[src/rtl/wb_chan_fanout_if.sv]
// Bus bundle for the Wishbone channel fan-out: one host-side port plus the
// per-channel request lines and per-channel response/read-data returns.
//
// Handshake: a requester holds cyc&stb (and we/adr/dat/sel stable) until the
// responder pulses exactly one of ack/err/rty for a single cycle; the request
// is complete on that cycle and the requester drops stb (and cyc) afterwards.
// The same rule applies independently on every downstream channel.
interface wb_chan_fanout_if #(
  parameter int NCHAN          = 8,
  parameter int ADR_WIDTH      = 22,
  parameter int DAT_WIDTH      = 32,
  parameter int LOCAL_ADR_BITS = 8
);
  // host side
  logic                   wb_cyc_i;
  logic                   wb_stb_i;
  logic                   wb_we_i;
  logic [ADR_WIDTH-1:0]   wb_adr_i;
  logic [DAT_WIDTH-1:0]   wb_dat_i;
  logic [DAT_WIDTH/8-1:0] wb_sel_i;
  logic                   wb_ack_o;
  logic                   wb_err_o;
  logic                   wb_rty_o;
  logic [DAT_WIDTH-1:0]   wb_dat_o;

  // channel side
  logic [NCHAN-1:0]                wbm_cyc_o;
  logic [NCHAN-1:0]                wbm_stb_o;
  logic                            wbm_we_o;
  logic [LOCAL_ADR_BITS-1:0]       wbm_adr_o;
  logic [DAT_WIDTH-1:0]            wbm_dat_o;
  logic [DAT_WIDTH/8-1:0]          wbm_sel_o;
  logic [NCHAN-1:0]                wbm_ack_i;
  logic [NCHAN-1:0]                wbm_err_i;
  logic [NCHAN-1:0]                wbm_rty_i;
  logic [NCHAN-1:0][DAT_WIDTH-1:0] wbm_dat_i;

  // fan-out block view: slave to the host, master to the channels
  modport slave (
    input  wb_cyc_i, wb_stb_i, wb_we_i, wb_adr_i, wb_dat_i, wb_sel_i,
    output wb_ack_o, wb_err_o, wb_rty_o, wb_dat_o,
    output wbm_cyc_o, wbm_stb_o, wbm_we_o, wbm_adr_o, wbm_dat_o, wbm_sel_o,
    input  wbm_ack_i, wbm_err_i, wbm_rty_i, wbm_dat_i
  );

  // host/channel-model view
  modport master (
    output wb_cyc_i, wb_stb_i, wb_we_i, wb_adr_i, wb_dat_i, wb_sel_i,
    input  wb_ack_o, wb_err_o, wb_rty_o, wb_dat_o,
    input  wbm_cyc_o, wbm_stb_o, wbm_we_o, wbm_adr_o, wbm_dat_o, wbm_sel_o,
    output wbm_ack_i, wbm_err_i, wbm_rty_i, wbm_dat_i
  );
endinterface

[src/rtl/wb_chan_fanout.sv]
// Wishbone classic 1-to-NCHAN channel fan-out. Decodes a channel index from
// the host address, forwards a registered request to one channel (or to all
// channels on a broadcast write), collects the responses and returns a single
// ack/err/rty pulse. Adds decode errors, a per-transaction timeout with a
// saturating timeout counter, and host-abort handling. All outputs registered.
module wb_chan_fanout #(
  parameter int NCHAN          = 8,
  parameter int ADR_WIDTH      = 22,
  parameter int DAT_WIDTH      = 32,
  parameter int LOCAL_ADR_BITS = 8,
  parameter int CHAN_LSB       = 10,
  parameter int CHAN_BITS      = 3,
  parameter int BCAST_BIT      = 13,
  parameter int TIMEOUT_CYCLES = 255
) (
  input  logic                wb_clk_i,
  input  logic                wb_rst_i,
  wb_chan_fanout_if.slave     bus,
  output logic [15:0]         timeout_count_o,
  output logic [1:0]          state_o
);

  localparam int TW = (TIMEOUT_CYCLES < 2) ? 1 : $clog2(TIMEOUT_CYCLES);

  typedef enum logic [1:0] {
    IDLE = 2'd0,
    WAIT = 2'd1,
    RESP = 2'd2
  } state_t;

  state_t state_q, state_d;

  logic [NCHAN-1:0]     mask_q;     // channels targeted by this transaction
  logic [NCHAN-1:0]     done_q;     // channels that have responded
  logic [NCHAN-1:0]     cyc_q;      // channels still being driven
  logic                 err_f_q;
  logic                 rty_f_q;
  logic [TW-1:0]        timer_q;
  logic [DAT_WIDTH-1:0] rdat_q;

  logic                 ack_q, err_q, rty_q;
  logic [DAT_WIDTH-1:0] dat_q;
  logic                 we_q;
  logic [LOCAL_ADR_BITS-1:0] adr_q;
  logic [DAT_WIDTH-1:0]      wdat_q;
  logic [DAT_WIDTH/8-1:0]    sel_q;
  logic [15:0]               tcount_q;

  // request decode
  logic                 req;
  logic [CHAN_BITS-1:0] idx;
  logic                 bc;
  logic                 decode_err;
  logic [NCHAN-1:0]     req_mask;

  // response collection
  logic [NCHAN-1:0]     hit;
  logic [NCHAN-1:0]     done_d;
  logic                 err_d;
  logic                 rty_d;
  logic                 all_done;
  logic [DAT_WIDTH-1:0] rdat_d;

  // FSM actions
  logic accept;
  logic drop_all;
  logic timeout_hit;
  logic go_ack, go_err, go_rty;

  // Address bits outside the index/local/broadcast fields are ignored.
  logic unused_adr;
  assign unused_adr = ^bus.wb_adr_i;

  assign req        = bus.wb_cyc_i & bus.wb_stb_i;
  assign idx        = bus.wb_adr_i[CHAN_LSB +: CHAN_BITS];
  assign bc         = bus.wb_adr_i[BCAST_BIT];
  assign decode_err = (!bus.wb_we_i && bc) ||
                      (!bc && ({1'b0, idx} >= (CHAN_BITS+1)'(NCHAN)));
  assign req_mask   = bc ? {NCHAN{1'b1}} : (NCHAN'(1) << idx);

  // Only channels still being driven may contribute a response.
  assign hit      = (bus.wbm_ack_i | bus.wbm_err_i | bus.wbm_rty_i) & cyc_q;
  assign done_d   = done_q | hit;
  assign err_d    = err_f_q | (|(bus.wbm_err_i & cyc_q));
  assign rty_d    = rty_f_q | (|(bus.wbm_rty_i & cyc_q));
  assign all_done = (done_d == mask_q);

  // Capture unicast read data on a clean ack (ack together with err is an err).
  always_comb begin
    rdat_d = rdat_q;
    for (int c = 0; c < NCHAN; c++) begin
      if (cyc_q[c] && bus.wbm_ack_i[c] && !bus.wbm_err_i[c]) begin
        rdat_d = bus.wbm_dat_i[c];
      end
    end
  end

  // FSM state register
  always_ff @(posedge wb_clk_i) begin
    if (wb_rst_i) state_q <= IDLE;
    else          state_q <= state_d;
  end

  // FSM next state and per-cycle actions; abort beats completion beats timeout
  always_comb begin
    state_d     = state_q;
    accept      = 1'b0;
    drop_all    = 1'b0;
    timeout_hit = 1'b0;
    go_ack      = 1'b0;
    go_err      = 1'b0;
    go_rty      = 1'b0;
    case (state_q)
      IDLE: begin
        if (req) begin
          if (decode_err) begin
            state_d = RESP;
            go_err  = 1'b1;
          end else begin
            state_d = WAIT;
            accept  = 1'b1;
          end
        end
      end
      WAIT: begin
        if (!bus.wb_cyc_i) begin
          state_d  = IDLE;
          drop_all = 1'b1;
        end else if (all_done) begin
          state_d = RESP;
          if (err_d)      go_err = 1'b1;
          else if (rty_d) go_rty = 1'b1;
          else            go_ack = 1'b1;
        end else if (timer_q == TW'(TIMEOUT_CYCLES - 1)) begin
          state_d     = RESP;
          go_err      = 1'b1;
          drop_all    = 1'b1;
          timeout_hit = 1'b1;
        end
      end
      RESP:    state_d = IDLE;
      default: state_d = IDLE;
    endcase
  end

  // Datapath: request latch, response collection, host response and counter
  always_ff @(posedge wb_clk_i) begin
    if (wb_rst_i) begin
      mask_q   <= '0;
      done_q   <= '0;
      cyc_q    <= '0;
      err_f_q  <= 1'b0;
      rty_f_q  <= 1'b0;
      timer_q  <= '0;
      rdat_q   <= '0;
      ack_q    <= 1'b0;
      err_q    <= 1'b0;
      rty_q    <= 1'b0;
      dat_q    <= '0;
      we_q     <= 1'b0;
      adr_q    <= '0;
      wdat_q   <= '0;
      sel_q    <= '0;
      tcount_q <= '0;
    end else begin
      ack_q <= go_ack;
      err_q <= go_err;
      rty_q <= go_rty;
      dat_q <= (go_ack && !we_q) ? rdat_d : '0;
      if (accept) begin
        we_q    <= bus.wb_we_i;
        adr_q   <= bus.wb_adr_i[LOCAL_ADR_BITS-1:0];
        wdat_q  <= bus.wb_dat_i;
        sel_q   <= bus.wb_sel_i;
        mask_q  <= req_mask;
        cyc_q   <= req_mask;
        done_q  <= '0;
        err_f_q <= 1'b0;
        rty_f_q <= 1'b0;
        timer_q <= '0;
        rdat_q  <= '0;
      end else if (state_q == WAIT) begin
        done_q  <= done_d;
        err_f_q <= err_d;
        rty_f_q <= rty_d;
        rdat_q  <= rdat_d;
        timer_q <= timer_q + TW'(1);
        cyc_q   <= drop_all ? '0 : (mask_q & ~done_d);
      end
      if (timeout_hit && (tcount_q != 16'hFFFF)) begin
        tcount_q <= tcount_q + 16'd1;
      end
    end
  end

  assign bus.wb_ack_o  = ack_q;
  assign bus.wb_err_o  = err_q;
  assign bus.wb_rty_o  = rty_q;
  assign bus.wb_dat_o  = dat_q;
  assign bus.wbm_cyc_o = cyc_q;
  assign bus.wbm_stb_o = cyc_q;
  assign bus.wbm_we_o  = we_q;
  assign bus.wbm_adr_o = adr_q;
  assign bus.wbm_dat_o = wdat_q;
  assign bus.wbm_sel_o = sel_q;

  assign timeout_count_o = tcount_q;
  assign state_o         = state_q;

endmodule

[src/flat_wrapper.sv]
// flat-port wrapper written by rule: the top's interface ports become plain ports
module wb_chan_fanout_flat 
#(
  parameter int NCHAN          = 8,
  parameter int ADR_WIDTH      = 22,
  parameter int DAT_WIDTH      = 32,
  parameter int LOCAL_ADR_BITS = 8,
  parameter int CHAN_LSB       = 10,
  parameter int CHAN_BITS      = 3,
  parameter int BCAST_BIT      = 13,
  parameter int TIMEOUT_CYCLES = 255
)
  (wb_clk_i, wb_rst_i, timeout_count_o, state_o, bus_wb_cyc_i, bus_wb_stb_i, bus_wb_we_i, bus_wb_adr_i, bus_wb_dat_i, bus_wb_sel_i, bus_wb_ack_o, bus_wb_err_o, bus_wb_rty_o, bus_wb_dat_o, bus_wbm_cyc_o, bus_wbm_stb_o, bus_wbm_we_o, bus_wbm_adr_o, bus_wbm_dat_o, bus_wbm_sel_o, bus_wbm_ack_i, bus_wbm_err_i, bus_wbm_rty_i, bus_wbm_dat_i);
  wb_chan_fanout_if #(.NCHAN(NCHAN), .ADR_WIDTH(ADR_WIDTH), .DAT_WIDTH(DAT_WIDTH), .LOCAL_ADR_BITS(LOCAL_ADR_BITS)) bus_i ();
  input  logic wb_clk_i;
  input  logic wb_rst_i;
  output logic [15:0] timeout_count_o;
  output logic [1:0] state_o;
  input wire logic [$bits(bus_i.wb_cyc_i)-1:0] bus_wb_cyc_i;
  input wire logic [$bits(bus_i.wb_stb_i)-1:0] bus_wb_stb_i;
  input wire logic [$bits(bus_i.wb_we_i)-1:0] bus_wb_we_i;
  input wire logic [$bits(bus_i.wb_adr_i)-1:0] bus_wb_adr_i;
  input wire logic [$bits(bus_i.wb_dat_i)-1:0] bus_wb_dat_i;
  input wire logic [$bits(bus_i.wb_sel_i)-1:0] bus_wb_sel_i;
  output wire logic [$bits(bus_i.wb_ack_o)-1:0] bus_wb_ack_o;
  output wire logic [$bits(bus_i.wb_err_o)-1:0] bus_wb_err_o;
  output wire logic [$bits(bus_i.wb_rty_o)-1:0] bus_wb_rty_o;
  output wire logic [$bits(bus_i.wb_dat_o)-1:0] bus_wb_dat_o;
  output wire logic [$bits(bus_i.wbm_cyc_o)-1:0] bus_wbm_cyc_o;
  output wire logic [$bits(bus_i.wbm_stb_o)-1:0] bus_wbm_stb_o;
  output wire logic [$bits(bus_i.wbm_we_o)-1:0] bus_wbm_we_o;
  output wire logic [$bits(bus_i.wbm_adr_o)-1:0] bus_wbm_adr_o;
  output wire logic [$bits(bus_i.wbm_dat_o)-1:0] bus_wbm_dat_o;
  output wire logic [$bits(bus_i.wbm_sel_o)-1:0] bus_wbm_sel_o;
  input wire logic [$bits(bus_i.wbm_ack_i)-1:0] bus_wbm_ack_i;
  input wire logic [$bits(bus_i.wbm_err_i)-1:0] bus_wbm_err_i;
  input wire logic [$bits(bus_i.wbm_rty_i)-1:0] bus_wbm_rty_i;
  input wire logic [$bits(bus_i.wbm_dat_i)-1:0] bus_wbm_dat_i;
  assign bus_i.wb_cyc_i = bus_wb_cyc_i;
  assign bus_i.wb_stb_i = bus_wb_stb_i;
  assign bus_i.wb_we_i = bus_wb_we_i;
  assign bus_i.wb_adr_i = bus_wb_adr_i;
  assign bus_i.wb_dat_i = bus_wb_dat_i;
  assign bus_i.wb_sel_i = bus_wb_sel_i;
  assign bus_wb_ack_o = bus_i.wb_ack_o;
  assign bus_wb_err_o = bus_i.wb_err_o;
  assign bus_wb_rty_o = bus_i.wb_rty_o;
  assign bus_wb_dat_o = bus_i.wb_dat_o;
  assign bus_wbm_cyc_o = bus_i.wbm_cyc_o;
  assign bus_wbm_stb_o = bus_i.wbm_stb_o;
  assign bus_wbm_we_o = bus_i.wbm_we_o;
  assign bus_wbm_adr_o = bus_i.wbm_adr_o;
  assign bus_wbm_dat_o = bus_i.wbm_dat_o;
  assign bus_wbm_sel_o = bus_i.wbm_sel_o;
  assign bus_i.wbm_ack_i = bus_wbm_ack_i;
  assign bus_i.wbm_err_i = bus_wbm_err_i;
  assign bus_i.wbm_rty_i = bus_wbm_rty_i;
  assign bus_i.wbm_dat_i = bus_wbm_dat_i;
  wb_chan_fanout #(.NCHAN(NCHAN), .ADR_WIDTH(ADR_WIDTH), .DAT_WIDTH(DAT_WIDTH), .LOCAL_ADR_BITS(LOCAL_ADR_BITS), .CHAN_LSB(CHAN_LSB), .CHAN_BITS(CHAN_BITS), .BCAST_BIT(BCAST_BIT), .TIMEOUT_CYCLES(TIMEOUT_CYCLES)) u_core (.wb_clk_i(wb_clk_i), .wb_rst_i(wb_rst_i), .bus(bus_i), .timeout_count_o(timeout_count_o), .state_o(state_o));
endmodule
[config.mk]
export PLATFORM = asap7
export DESIGN_NAME = wb_chan_fanout_flat
export DESIGN_NICKNAME = d
export VERILOG_FILES = /design/src/rtl/wb_chan_fanout_if.sv /design/src/rtl/wb_chan_fanout.sv /design/src/flat_wrapper.sv
export SDC_FILE = /design/constraint.sdc
export NUM_CORES = 1
export LEC_CHECK = 0
export ABC_AREA = 1
export BUFFER_PORTS_ARGS = -buffer_cell BUFx2_ASAP7_75t_R
export CORE_MARGIN = 1.5
export CORE_UTILIZATION = 48
export CORNER = WC
export CTS_CLUSTER_SIZE = 20
export DETAILED_ROUTE_END_ITERATION = 8
export PLACE_DENSITY = 0.8
export SLEW_MARGIN = 15
export SYNTH_ARGS = -nofsm -noshare
export SYNTH_HDL_FRONTEND = slang
export SYNTH_SLANG_ARGS = --single-unit
[constraint.sdc]
# times in ps, capacitances in fF
create_clock -name wb_clk_i -period 430 [get_ports wb_clk_i]
set_input_delay 86 -clock wb_clk_i [delete_from_list [all_inputs] [get_ports wb_clk_i]]
set_output_delay 86 -clock wb_clk_i [all_outputs]
set_load 1 [all_outputs]
==> results.md, run 1 <==
* Vias in the first global route at 15200
* Seq pwr share at 37.6%
* Pwr per Cell Area at 4380 mW/mm2
* Post-Syn Instances at 1542
* Min Tclk post-route at 473 ps
* Post-DR vias/cell at 6.99
* Worst Max-Slew Pin Slew at 215 ps
* Post-synth top area cell: DFFHQNx1
* Setup crit start kind: flip-flop
* Cts bufs inserted at 17
* First-pass GRT wire length at 7970 um
* Min-Delay Path Class: input port to flip-flop
* Violated checks: negative setup slack
* Final setup margin at -43.5 ps
* Die area at 490 um2
* Synth area leaders: DFFHQNx1, AOI21x1, OAI21x1
* Worst EP arrival at 575 ps
* IO Port Bufs at 446
* GRT busiest layer: M2
* Routed wl M3 at 2400 um
* Dpl hpwl at 4310 um
* Ports at 457
* Max-cap violation count at 0
* Net Switching at 0.340 mW
* Netlist cell types at 32
* Outcome: finished, violations left
* Largest net degree at the start of global routing at 56
* Leakage Power at 3450 nW
* Sequential cell area at 47.8 um2
* Share of cells above drive strength 1 at 48.5%
* Multi-input logic area at 106 um2
* DRT Wirelength at 5370 um
* Die X at 22.1 um
* Detailed router's first-iteration violation count at 224
* Synthesized flop and latch total at 164
* Top-count cell post-synth: INVx1
* Hold Vio Cnt, Final at 0
* Clock sink count at 164
* Clock Power Share at 30.0%
* Worst-case clock buffer depth at 2
* Routed vias at 16000
* Global Route M3 Usage at 24.6%
* Relative slew slack at 32.8%
* Clock skew at 9.58 ps
* Number of max-slew violations in the final report at 0
* Total core area at 361 um2
* Drt pass-1 iters at 4
* Achievable Freq at 2110 MHz
* Synth async-reset ratio at 0%
* Logic pwr share at 32.4%
* RSZ-0062 raised after global routing: yes
* Remaining DRCs at 0
* # setup viols final at 94
* CP required at 532 ps
* Post-route antenna net violation count at 0
* CP endpoint kind: flip-flop
* Area Growth Syn to Fin at 33.3%
* Top-area cell type share of the netlist area at 27.2%
* Syn Nets at 1885
* Maximum fanout along the worst path at 10
* RD Place Congestion at 0.607
* Finished Cell Area at 234 um2
* Wirelength per Cell at 2.34 um
* M4 GRT Util at 5.84%
* Post-route clock period utilization at 110%
* Clock Latency Late Sink at 128 ps
* Mapped Avg Cell Area at 0.114 um2
* Fin nets at 2482
* Total gr overflow at 0
* Die height at 22.1 um
* Wl on M2 at 1810 um
* Seq/Total Area, Yosys at 27.2%
* Antenna Cells at 0
* Power consumption at 1.03 mW
* CTS root buf: BUFx4
* Post-synth top flop: DFFHQNx1
* # placed instances at 2195
* Commonest cells post-synth: INVx1, AOI21x1, OAI21x1, OA21x2, DFFHQNx1
* M4 WL post-DR at 799 um
* M2 GRT Util at 27.4%
* Clock slew at reported path FFs at 29 ps
* Final cell count without fillers at 2292
* Mapped Area at 176 um2
* Starting Density at 48.6%
* Max IR drop VDD at 2470 uV
* Area after DPL at 220 um2
* CTS tree: done
* Overall Global Routing Usage at 12.8%
* Min Hold Slack at 19.3 ps
* Warnings, synthesis at 1
* Kind of critical path: flip-flop to flip-flop
* Filler instances at 1790
* Switching share of total power at 33.2%
* H-tree depth reported by CTS at 4
* Core Rows at 70
* Pint at 0.683 mW
state kept, by name (all words and copies together), names as in the netlist, 2 cells and up:
| signal | flops |
|---|---|
| u_core.bus.wbm_cyc_o | 8 |
| u_core.bus.wbm_adr_o | 8 |
| u_core.done_q | 8 |
| u_core.timer_q | 8 |
| u_core.bus.wbm_sel_o | 4 |
| u_core.mask_q | 8 |
| u_core.state_o | 2 |
| u_core.bus.wb_dat_o | 32 |
| u_core.timeout_count_o | 16 |
| u_core.bus.wbm_dat_o | 32 |
| u_core.rdat_q | 32 |
layout by cell type, fill, tap and decap left out, drive strengths merged:
master,count
AND4,3
AOI221,7
AND3,29
NOR2,110
OAI21,175
NAND2,57
OR3,35
CKINVDC,9
XOR2,15
OA21,168
AOI22,4
AOI21,197
AO31,1
NOR3,3
AO22,8
BUF,708
AND2,45
INV,312
AO21,81
OA211,4
NAND3,17
DFFHQN,164
power groups by stage:
stage | combinational [mW] | sequential (mW) | clock, mW
after global routing | 0.347 | 0.386 | 0.324
after CTS | 0.325 | 0.386 | 0.312
after global placement | 0.310 | 0.398 | 0
after floorplan | 0.213 | 0.398 | 0
after detailed placement | 0.313 | 0.398 | 0
final | 0.332 | 0.386 | 0.308
cells by family (layout without fill, tap and decap cells):
group                     after synthesis  in the layout  synth area share, %
buffers and inverters                 419           1029                 13.1
and+or+nand+nor                       299            299                 17.6
DFF                                   164            164                 27.2
AOI/OAI and AO/OA                     645            645                 40.6
xor gates and xnor gates               15             15                 1.37
critical path, cell delays in order, from the launching register on:
cell and delay, ps:
DFFHQNx1 103, INVx6 23, BUFx12f 31, NAND2x2 15, OAI21x1 21, INVx1 16
AND3x1 35, AND2x2 32, AND3x1 38, AND2x4 32, NAND2x2 29, BUFx12f 44
NOR2x2 18
layer usage:
| metal | vias to the layer above | share of wire, % |
|---|---|---|
| M6 | 0 | 0 |
| M1 | 6176 | - |
| M4 | 261 | 15 |
| M2 | 8322 | 34 |
| M3 | 1256 | 45 |
| M5 | 0 | 6.7 |
| M7 | - | 0 |
per-stage QoR:
stage / utilization [%] / setup slack [ps] / setup TNS [ps]
floorplan: - / -37.5 / -1685
global placement: 60.8 / -44.7 / -2828
detailed placement: 60.8 / -44.4 / -2984
CTS: 64.4 / -38.3 / -2451
global route: 64.8 / -56.4 / -4049
finish: 64.8 / -43.5 / -2686
repair_timing:
action | CTS | global route
gates cloned | 5 | 0
setup buffers | 10 | 6
pin swaps | 40 | 27
hold buffers | 44 | 0
hold endpoints to repair | 44 | 0
gates resized for setup | 49 | 25
setup endpoints to repair | 93 | 98
worst paths after layout:
check,cells past startpoint,from,end,slack (ps)
setup reg to reg,12,u_core.bus.wbm_cyc_o[2],u_core.bus.wb_dat_o[11],-43
setup / recovery,12,u_core.bus.wbm_cyc_o[2],u_core.bus.wb_dat_o[11],-43
hold / removal,3,bus_wb_we_i,u_core.bus.wbm_we_o,19
hold reg to reg,1,u_core.timer_q[5],u_core.timer_q[5],78
area by class of cell:
| type | instances | area share, % |
|---|---|---|
| repair buffers | 691 | 23.8 |
| multi-input cells | 959 | 45.1 |
| clock inverters | 15 | 1.49 |
| inverters | 306 | 6.00 |
| flip-flops and latches | 164 | 20.4 |
| well taps | 140 | 1.74 |
| clock buffers | 17 | 1.44 |
(Power assumes the default switching activity.)
==> run 2: changes to the inputs <==
Settings changed: CELL_PAD_IN_SITES_DETAIL_PLACEMENT set to 0, CELL_PAD_IN_SITES_GLOBAL_PLACEMENT set to 1, CORE_UTILIZATION 48 to 36, PLACE_DENSITY 0.8 to not set, PLACE_DENSITY_LB_ADDON set to 0.1.
==> run 2 against run 1 <==
The flow still finishes with violations (negative setup slack). Count of clock-buffer cells in the layout is 1 higher. Critical path depth stayed put. Worst setup slack worse by 0.25 ps. Cell count is 0.96% higher. Power is 11% higher. Sequential share of layout area is 0.25 points lower. Sequential power hardly changed. Via count is 3.0% lower. Sequential cell count stayed put. Non-clock buffer count stayed put. Register-to-register slack hardly changed. Critical endpoint is now u_core.bus.wb_dat_o[23]. Largest cell class unchanged.
==> results.md, run 2 (synthesis gave the netlist of run 1 again) <==
* CP required at 535 ps
* Share of cells above drive strength 1 at 48.4%
* Clock slew at reported path FFs at 22 ps
* Outcome: finished, violations left
* Die X at 25.1 um
* Total core area at 482 um2
* Cts bufs inserted at 17
* Post-DR vias/cell at 6.72
* Clock skew at 10.7 ps
* Overall Global Routing Usage at 11.1%
* Die height at 25.1 um
* Worst EP arrival at 579 ps
* Clock Latency Late Sink at 120 ps
* Hold Vio Cnt, Final at 0
* RD Place Congestion at 0.574
* Achievable Freq at 2110 MHz
* Worst-case clock buffer depth at 2
* Core Rows at 81
* Number of max-slew violations in the final report at 0
* Routed vias at 15500
* Post-route clock period utilization at 110%
* Ports at 457
* Leakage Power at 3540 nW
* CP endpoint kind: flip-flop
* Vias in the first global route at 14800
* Max-cap violation count at 0
* RSZ-0062 raised after global routing: yes
* H-tree depth reported by CTS at 4
* CTS root buf: BUFx8
* Violated checks: negative setup slack
* Pwr per Cell Area at 4790 mW/mm2
* Wirelength per Cell at 2.52 um
* Area Growth Syn to Fin at 35.1%
* Dpl hpwl at 4710 um
* Wl on M2 at 2140 um
* Min Hold Slack at 27.1 ps
* Worst Max-Slew Pin Slew at 241 ps
* Remaining DRCs at 0
* Max IR drop VDD at 3150 uV
* Setup TNS at -2880 ps
* CTS tree: done
* Antenna Cells at 0
* Maximum fanout along the worst path at 7
* DRT Wirelength at 5830 um
* IO Port Bufs at 446
* M4 WL post-DR at 547 um
* Min-Delay Path Class: input port to flip-flop
* # setup viols final at 89
* Routed wl M3 at 2650 um
* Fin nets at 2482
* Finished Core Util at 49.2%
* First-pass GRT wire length at 8710 um
* Final setup margin at -43.7 ps
* Most frequent cells in the layout: BUFx2, INVx1, AOI21x1, OAI21x1, OA21x2
* Commonest non-fill, non-tap cell in the layout: BUFx2
* Relative slew slack at 24.5%
* Total gr overflow at 0
* Starting Density at 36.5%
* Detailed router's first-iteration violation count at 172
* Drt pass-1 iters at 4
* Largest net degree at the start of global routing at 56
* Die area at 629 um2
* Min Tclk post-route at 474 ps
* Post-route antenna net violation count at 0
* Setup crit start kind: flip-flop
* Clock sink count at 164
* Kind of critical path: flip-flop to flip-flop
[run 2: changes by cell type in the layout (fill, tap and decap cells not counted), moves of 3 or more]
cell     before  now
BUFx10       16    1
BUFx12f       8   14
BUFx16f       0   16
BUFx2       605  592
BUFx3        27   36
BUFx6f       45   42
[run 2: per-stage QoR]
step | total power, mW | std cells | setup WS (ps) | instance area, um2
after floorplan | 0.611 | 1542 | -37.5 | 176
after global placement | 0.716 | 2217 | -37.7 | 221
after detailed placement | 0.717 | 2217 | -42.2 | 221
after CTS | 1.14 | 2307 | -41.8 | 236
after global routing | 1.17 | 2314 | -58.5 | 237
final | 1.14 | 2314 | -43.7 | 237
[run 2: timing repair]
action | CTS | global route
gates cloned | 5 | 1
resized for setup | 57 | 25
pin swaps | 33 | 35
setup endpoints to repair | 95 | 100
setup buffers | 10 | 6
endpoints found under the hold margin | 44 | 0
hold buffers | 44 | 0
[run 2: cell type report]
type,instances,area (um2)
flip-flops and latches,164,47.8
clock inverters,14,2.43
well taps,162,4.72
clock buffers,18,5.74
fillers,2744,245
multi-input cells,959,105
inverters,306,14.0
repair buffers,691,57.0
[run 2: path summary, 6_finish.rpt]
path              slack [ps]  cells past startpoint                     from                      end
hold reg to reg           79                      1        u_core.timer_q[5]        u_core.timer_q[5]
setup / recovery         -44                     12  u_core.bus.wbm_cyc_o[0]  u_core.bus.wb_dat_o[23]
setup reg to reg         -44                     12  u_core.bus.wbm_cyc_o[0]  u_core.bus.wb_dat_o[23]
hold / removal            27                      3          bus_wb_adr_i[5]  u_core.bus.wbm_adr_o[5]
[run 2: power breakdown]
group	leakage [nW]	switching, mW	internal [mW]	total [mW]
clock network	149	0.174	0.243	0.417
registers	426	0.00856	0.378	0.387
logic	2970	0.170	0.159	0.331
total	3540	0.352	0.779	1.14
[run 2: worst max-delay path, cell delays in order (launching register included)]
cell      delay, ps
DFFHQNx1        102
INVx6            22
BUFx3            30
AOI21x1          24
NAND3x1          24
NAND2x1          29
NOR2x2           25
NAND2x2          24
NOR2x2           23
AND2x4           32
NAND2x2          42
BUFx6f           57
NOR2x2           19
[run 2: routing by layer]
layer / global-route usage [%] / vias to the layer above
M3: 20.9 / 860
M5: 6.60 / 2
M7: 0 / -
M1: - / 6176
M4: 4.60 / 306
M6: 0 / 0
M2: 22.9 / 8196
==> run 3: changes to the inputs <==
Settings changed: BUFFER_PORTS_ARGS -buffer_cell BUFx2_ASAP7_75t_R to not set, CORE_UTILIZATION 36 to 43, DONT_BUFFER_PORTS set to 1.
==> run 3 against run 2 <==
The run still ends with negative setup slack unresolved. Non-clock buffer count decreased by 369. Combinational power decreased by 15%. Via count decreased by 9.0%. First-iteration DRC count decreased by 6.4%. Critical path depth decreased by 1. Sequential cell count unchanged. Worst hold slack got worse by 18 ps. Count of clock-buffer cells in the layout increased by 5. Die area decreased by 14%. Global-route usage increased by 0.87 points. Utilization increased by 2.4 points. Critical path type unchanged. Routed wire length decreased by 5.7%.
==> results.md, run 3 (synthesis gave the netlist of run 1 again) <==
* Fin nets at 2113
* CP top delay family: simple AND/OR/NAND/NOR gates
* Total core area at 404 um2
* Area Growth Syn to Fin at 18.6%
* Setup TNS at -2312 ps
* First-pass GRT wire length at 7880 um
* CP endpoint kind: flip-flop
* IO Port Bufs at 0
* H-tree depth reported by CTS at 4
* DRT Wirelength at 5500 um
* Worst Max-Slew Pin Slew at 240 ps
* Die area at 539 um2
* Detailed router's first-iteration violation count at 161
* RD Place Congestion at 0.581
* Starting Density at 43.5%
* CP required at 538 ps
* Area after DPL at 186 um2
* Crit path top cell by count: OAI21x1
* Antenna Cells at 0
* CTS root buf: BUFx4
* Worst EP arrival at 582 ps
* Remaining DRCs at 0
* Crit-path cells: INVx6, OAI21x1, NAND3x1, NAND2x1, NOR2x2, NAND2x2, OAI21x1, BUFx3, AND2x6, OAI21x1, AOI21x1
* WHS Path Cells at 3
* Die height at 23.2 um
* Violated checks: negative setup slack
* R2r startpoint: u_core.bus.wbm_cyc_o[1]
* CTS tree: done
* Post-route clock period utilization at 110%
* Post-route antenna net violation count at 0
* Finished Cell Area at 208 um2
* Core Rows at 74
* Most frequent cells in the layout: INVx1, BUFx2, AOI21x1, OAI21x1, OA21x2
* Commonest non-fill, non-tap cell in the layout: INVx1
* Final setup margin at -44.6 ps
* Total gr overflow at 0
* Max stage delay cell, worst path: DFFHQNx1
* Reg-to-Reg End: u_core.bus.wbm_cyc_o[5]
* WP buf/inv at 2
* Worst-case clock buffer depth at 2
* R2R cell count at 11
* RSZ-0062 raised after global routing: yes
* Achievable Freq at 2110 MHz
* Ports at 457
* Setup crit start kind: flip-flop
* Vias in the first global route at 13200
* Relative slew slack at 25.1%
* Clock sink count at 164
* Drt pass-1 iters at 4
* Filler instances at 2269
* Hold Path End: u_core.done_q[0]
* Min Tclk post-route at 475 ps
* Share of cells above drive strength 1 at 38.0%
* Hold Vio Cnt, Final at 0
* Pwr per Cell Area at 4990 mW/mm2
* Kind of critical path: flip-flop to flip-flop
* Post-DR vias/cell at 7.33
* Min-Delay Path Class: input port to flip-flop
* Largest net degree at the start of global routing at 56
* Routed vias at 14100
* Number of max-slew violations in the final report at 0
* Maximum fanout along the worst path at 8
* Max-cap violation count at 0
* Sequential cell area at 47.8 um2
* Die X at 23.2 um
* Clock skew at 8.96 ps
* Clock Latency Late Sink at 131 ps
* Reg-to-reg slack, setup at -45 ps
* Max IR drop VDD at 2640 uV
* Multi-input logic area at 106 um2
* Cts bufs inserted at 17
* Wirelength per Cell at 2.85 um
* Hold_sp: bus_wbm_rty_i[0]
* # setup viols final at 89
* Clock slew at reported path FFs at 26 ps
* Leakage Power at 3080 nW
* Min Hold Slack at 8.62 ps
* Crit-path max cell delay at 104 ps
* Outcome: finished, violations left
* Dpl hpwl at 4340 um
* Overall Global Routing Usage at 12.0%
-- run 3: cell types whose count changed in the layout (fill, tap and decap cells not counted), moves of 4 or more --
cell     before  now
BUFx10        1   17
BUFx16f      16    0
NOR2x1       75   71
BUFx3        36   25
BUFx2       592  231
INVx3         5    0
NOR2x2       35   39
BUFx5         2    6
-- run 3: worst min-delay path: stages --
cell      delay, ps
OAI21x1          24
BUFx3            29
AOI221x1         19
-- run 3: how the worst max path moves through the flow --
| stage | startpoint | end | slack [ps] | depth (start not counted) |
|---|---|---|---|---|
| after detailed placement | u_core.bus.wbm_cyc_o[2] | u_core.bus.wb_dat_o[25] | -39 | 11 |
| after floorplan | u_core.bus.wbm_cyc_o[1] | u_core.timeout_count_o[15] | -37 | 11 |
| after CTS | u_core.bus.wbm_cyc_o[0] | u_core.bus.wb_dat_o[11] | -37 | 11 |
| final | u_core.bus.wbm_cyc_o[1] | u_core.bus.wbm_cyc_o[5] | -45 | 11 |
| after global routing | u_core.bus.wbm_cyc_o[1] | u_core.bus.wbm_cyc_o[5] | -58 | 11 |
| after global placement | u_core.bus.wbm_cyc_o[2] | u_core.bus.wb_dat_o[25] | -38 | 11 |
-- run 3: metal layers --
metal / track usage, % / routed length, um / up-vias / part of all wire [%]
M5: 6.27 / 475 / 0 / 8.6
M7: 0 / 0 / - / 0
M2: 25.0 / 1970 / 7534 / 36
M6: 0 / 0 / 0 / 0
M3: 22.5 / 2440 / 887 / 44
M4: 5.45 / 609 / 288 / 11
M1: - / - / 5436 / -
-- run 3: through the flow --
step	std cells	setup WS (ps)	utilization [%]	total power, mW
floorplan	1542	-37.5	-	0.611
global placement	1736	-37.5	46.1	0.650
detailed placement	1736	-38.6	46.1	0.651
CTS	1914	-36.8	51.2	1.04
global route	1930	-57.8	51.6	1.07
finish	1930	-44.6	51.6	1.04
-- run 3: cell type report --
type                       count  share of cell area, %
clock inverter                 8                  0.511
inverter                     306                   6.74
timing repair buffer         322                   14.3
tap                          148                   2.07
multi-input combinational    959                   50.8
clock buffer                  23                   2.59
sequential                   164                   23.0
-- run 3: what timing repair did --
action / CTS / global route
hold buffers: 125 / 5
cloned: 6 / 3
setup buffers: 16 / 10
resized for setup: 57 / 28
hold endpoints to repair: 139 / 6
pin swaps: 31 / 41
setup endpoints to repair: 91 / 97
-- run 3: power breakdown --
part           internal (mW)  switching [mW]  leakage (nW)
Sequential             0.377         0.00899           426
Combinational          0.125           0.153          2520
Clock                  0.221           0.151           129
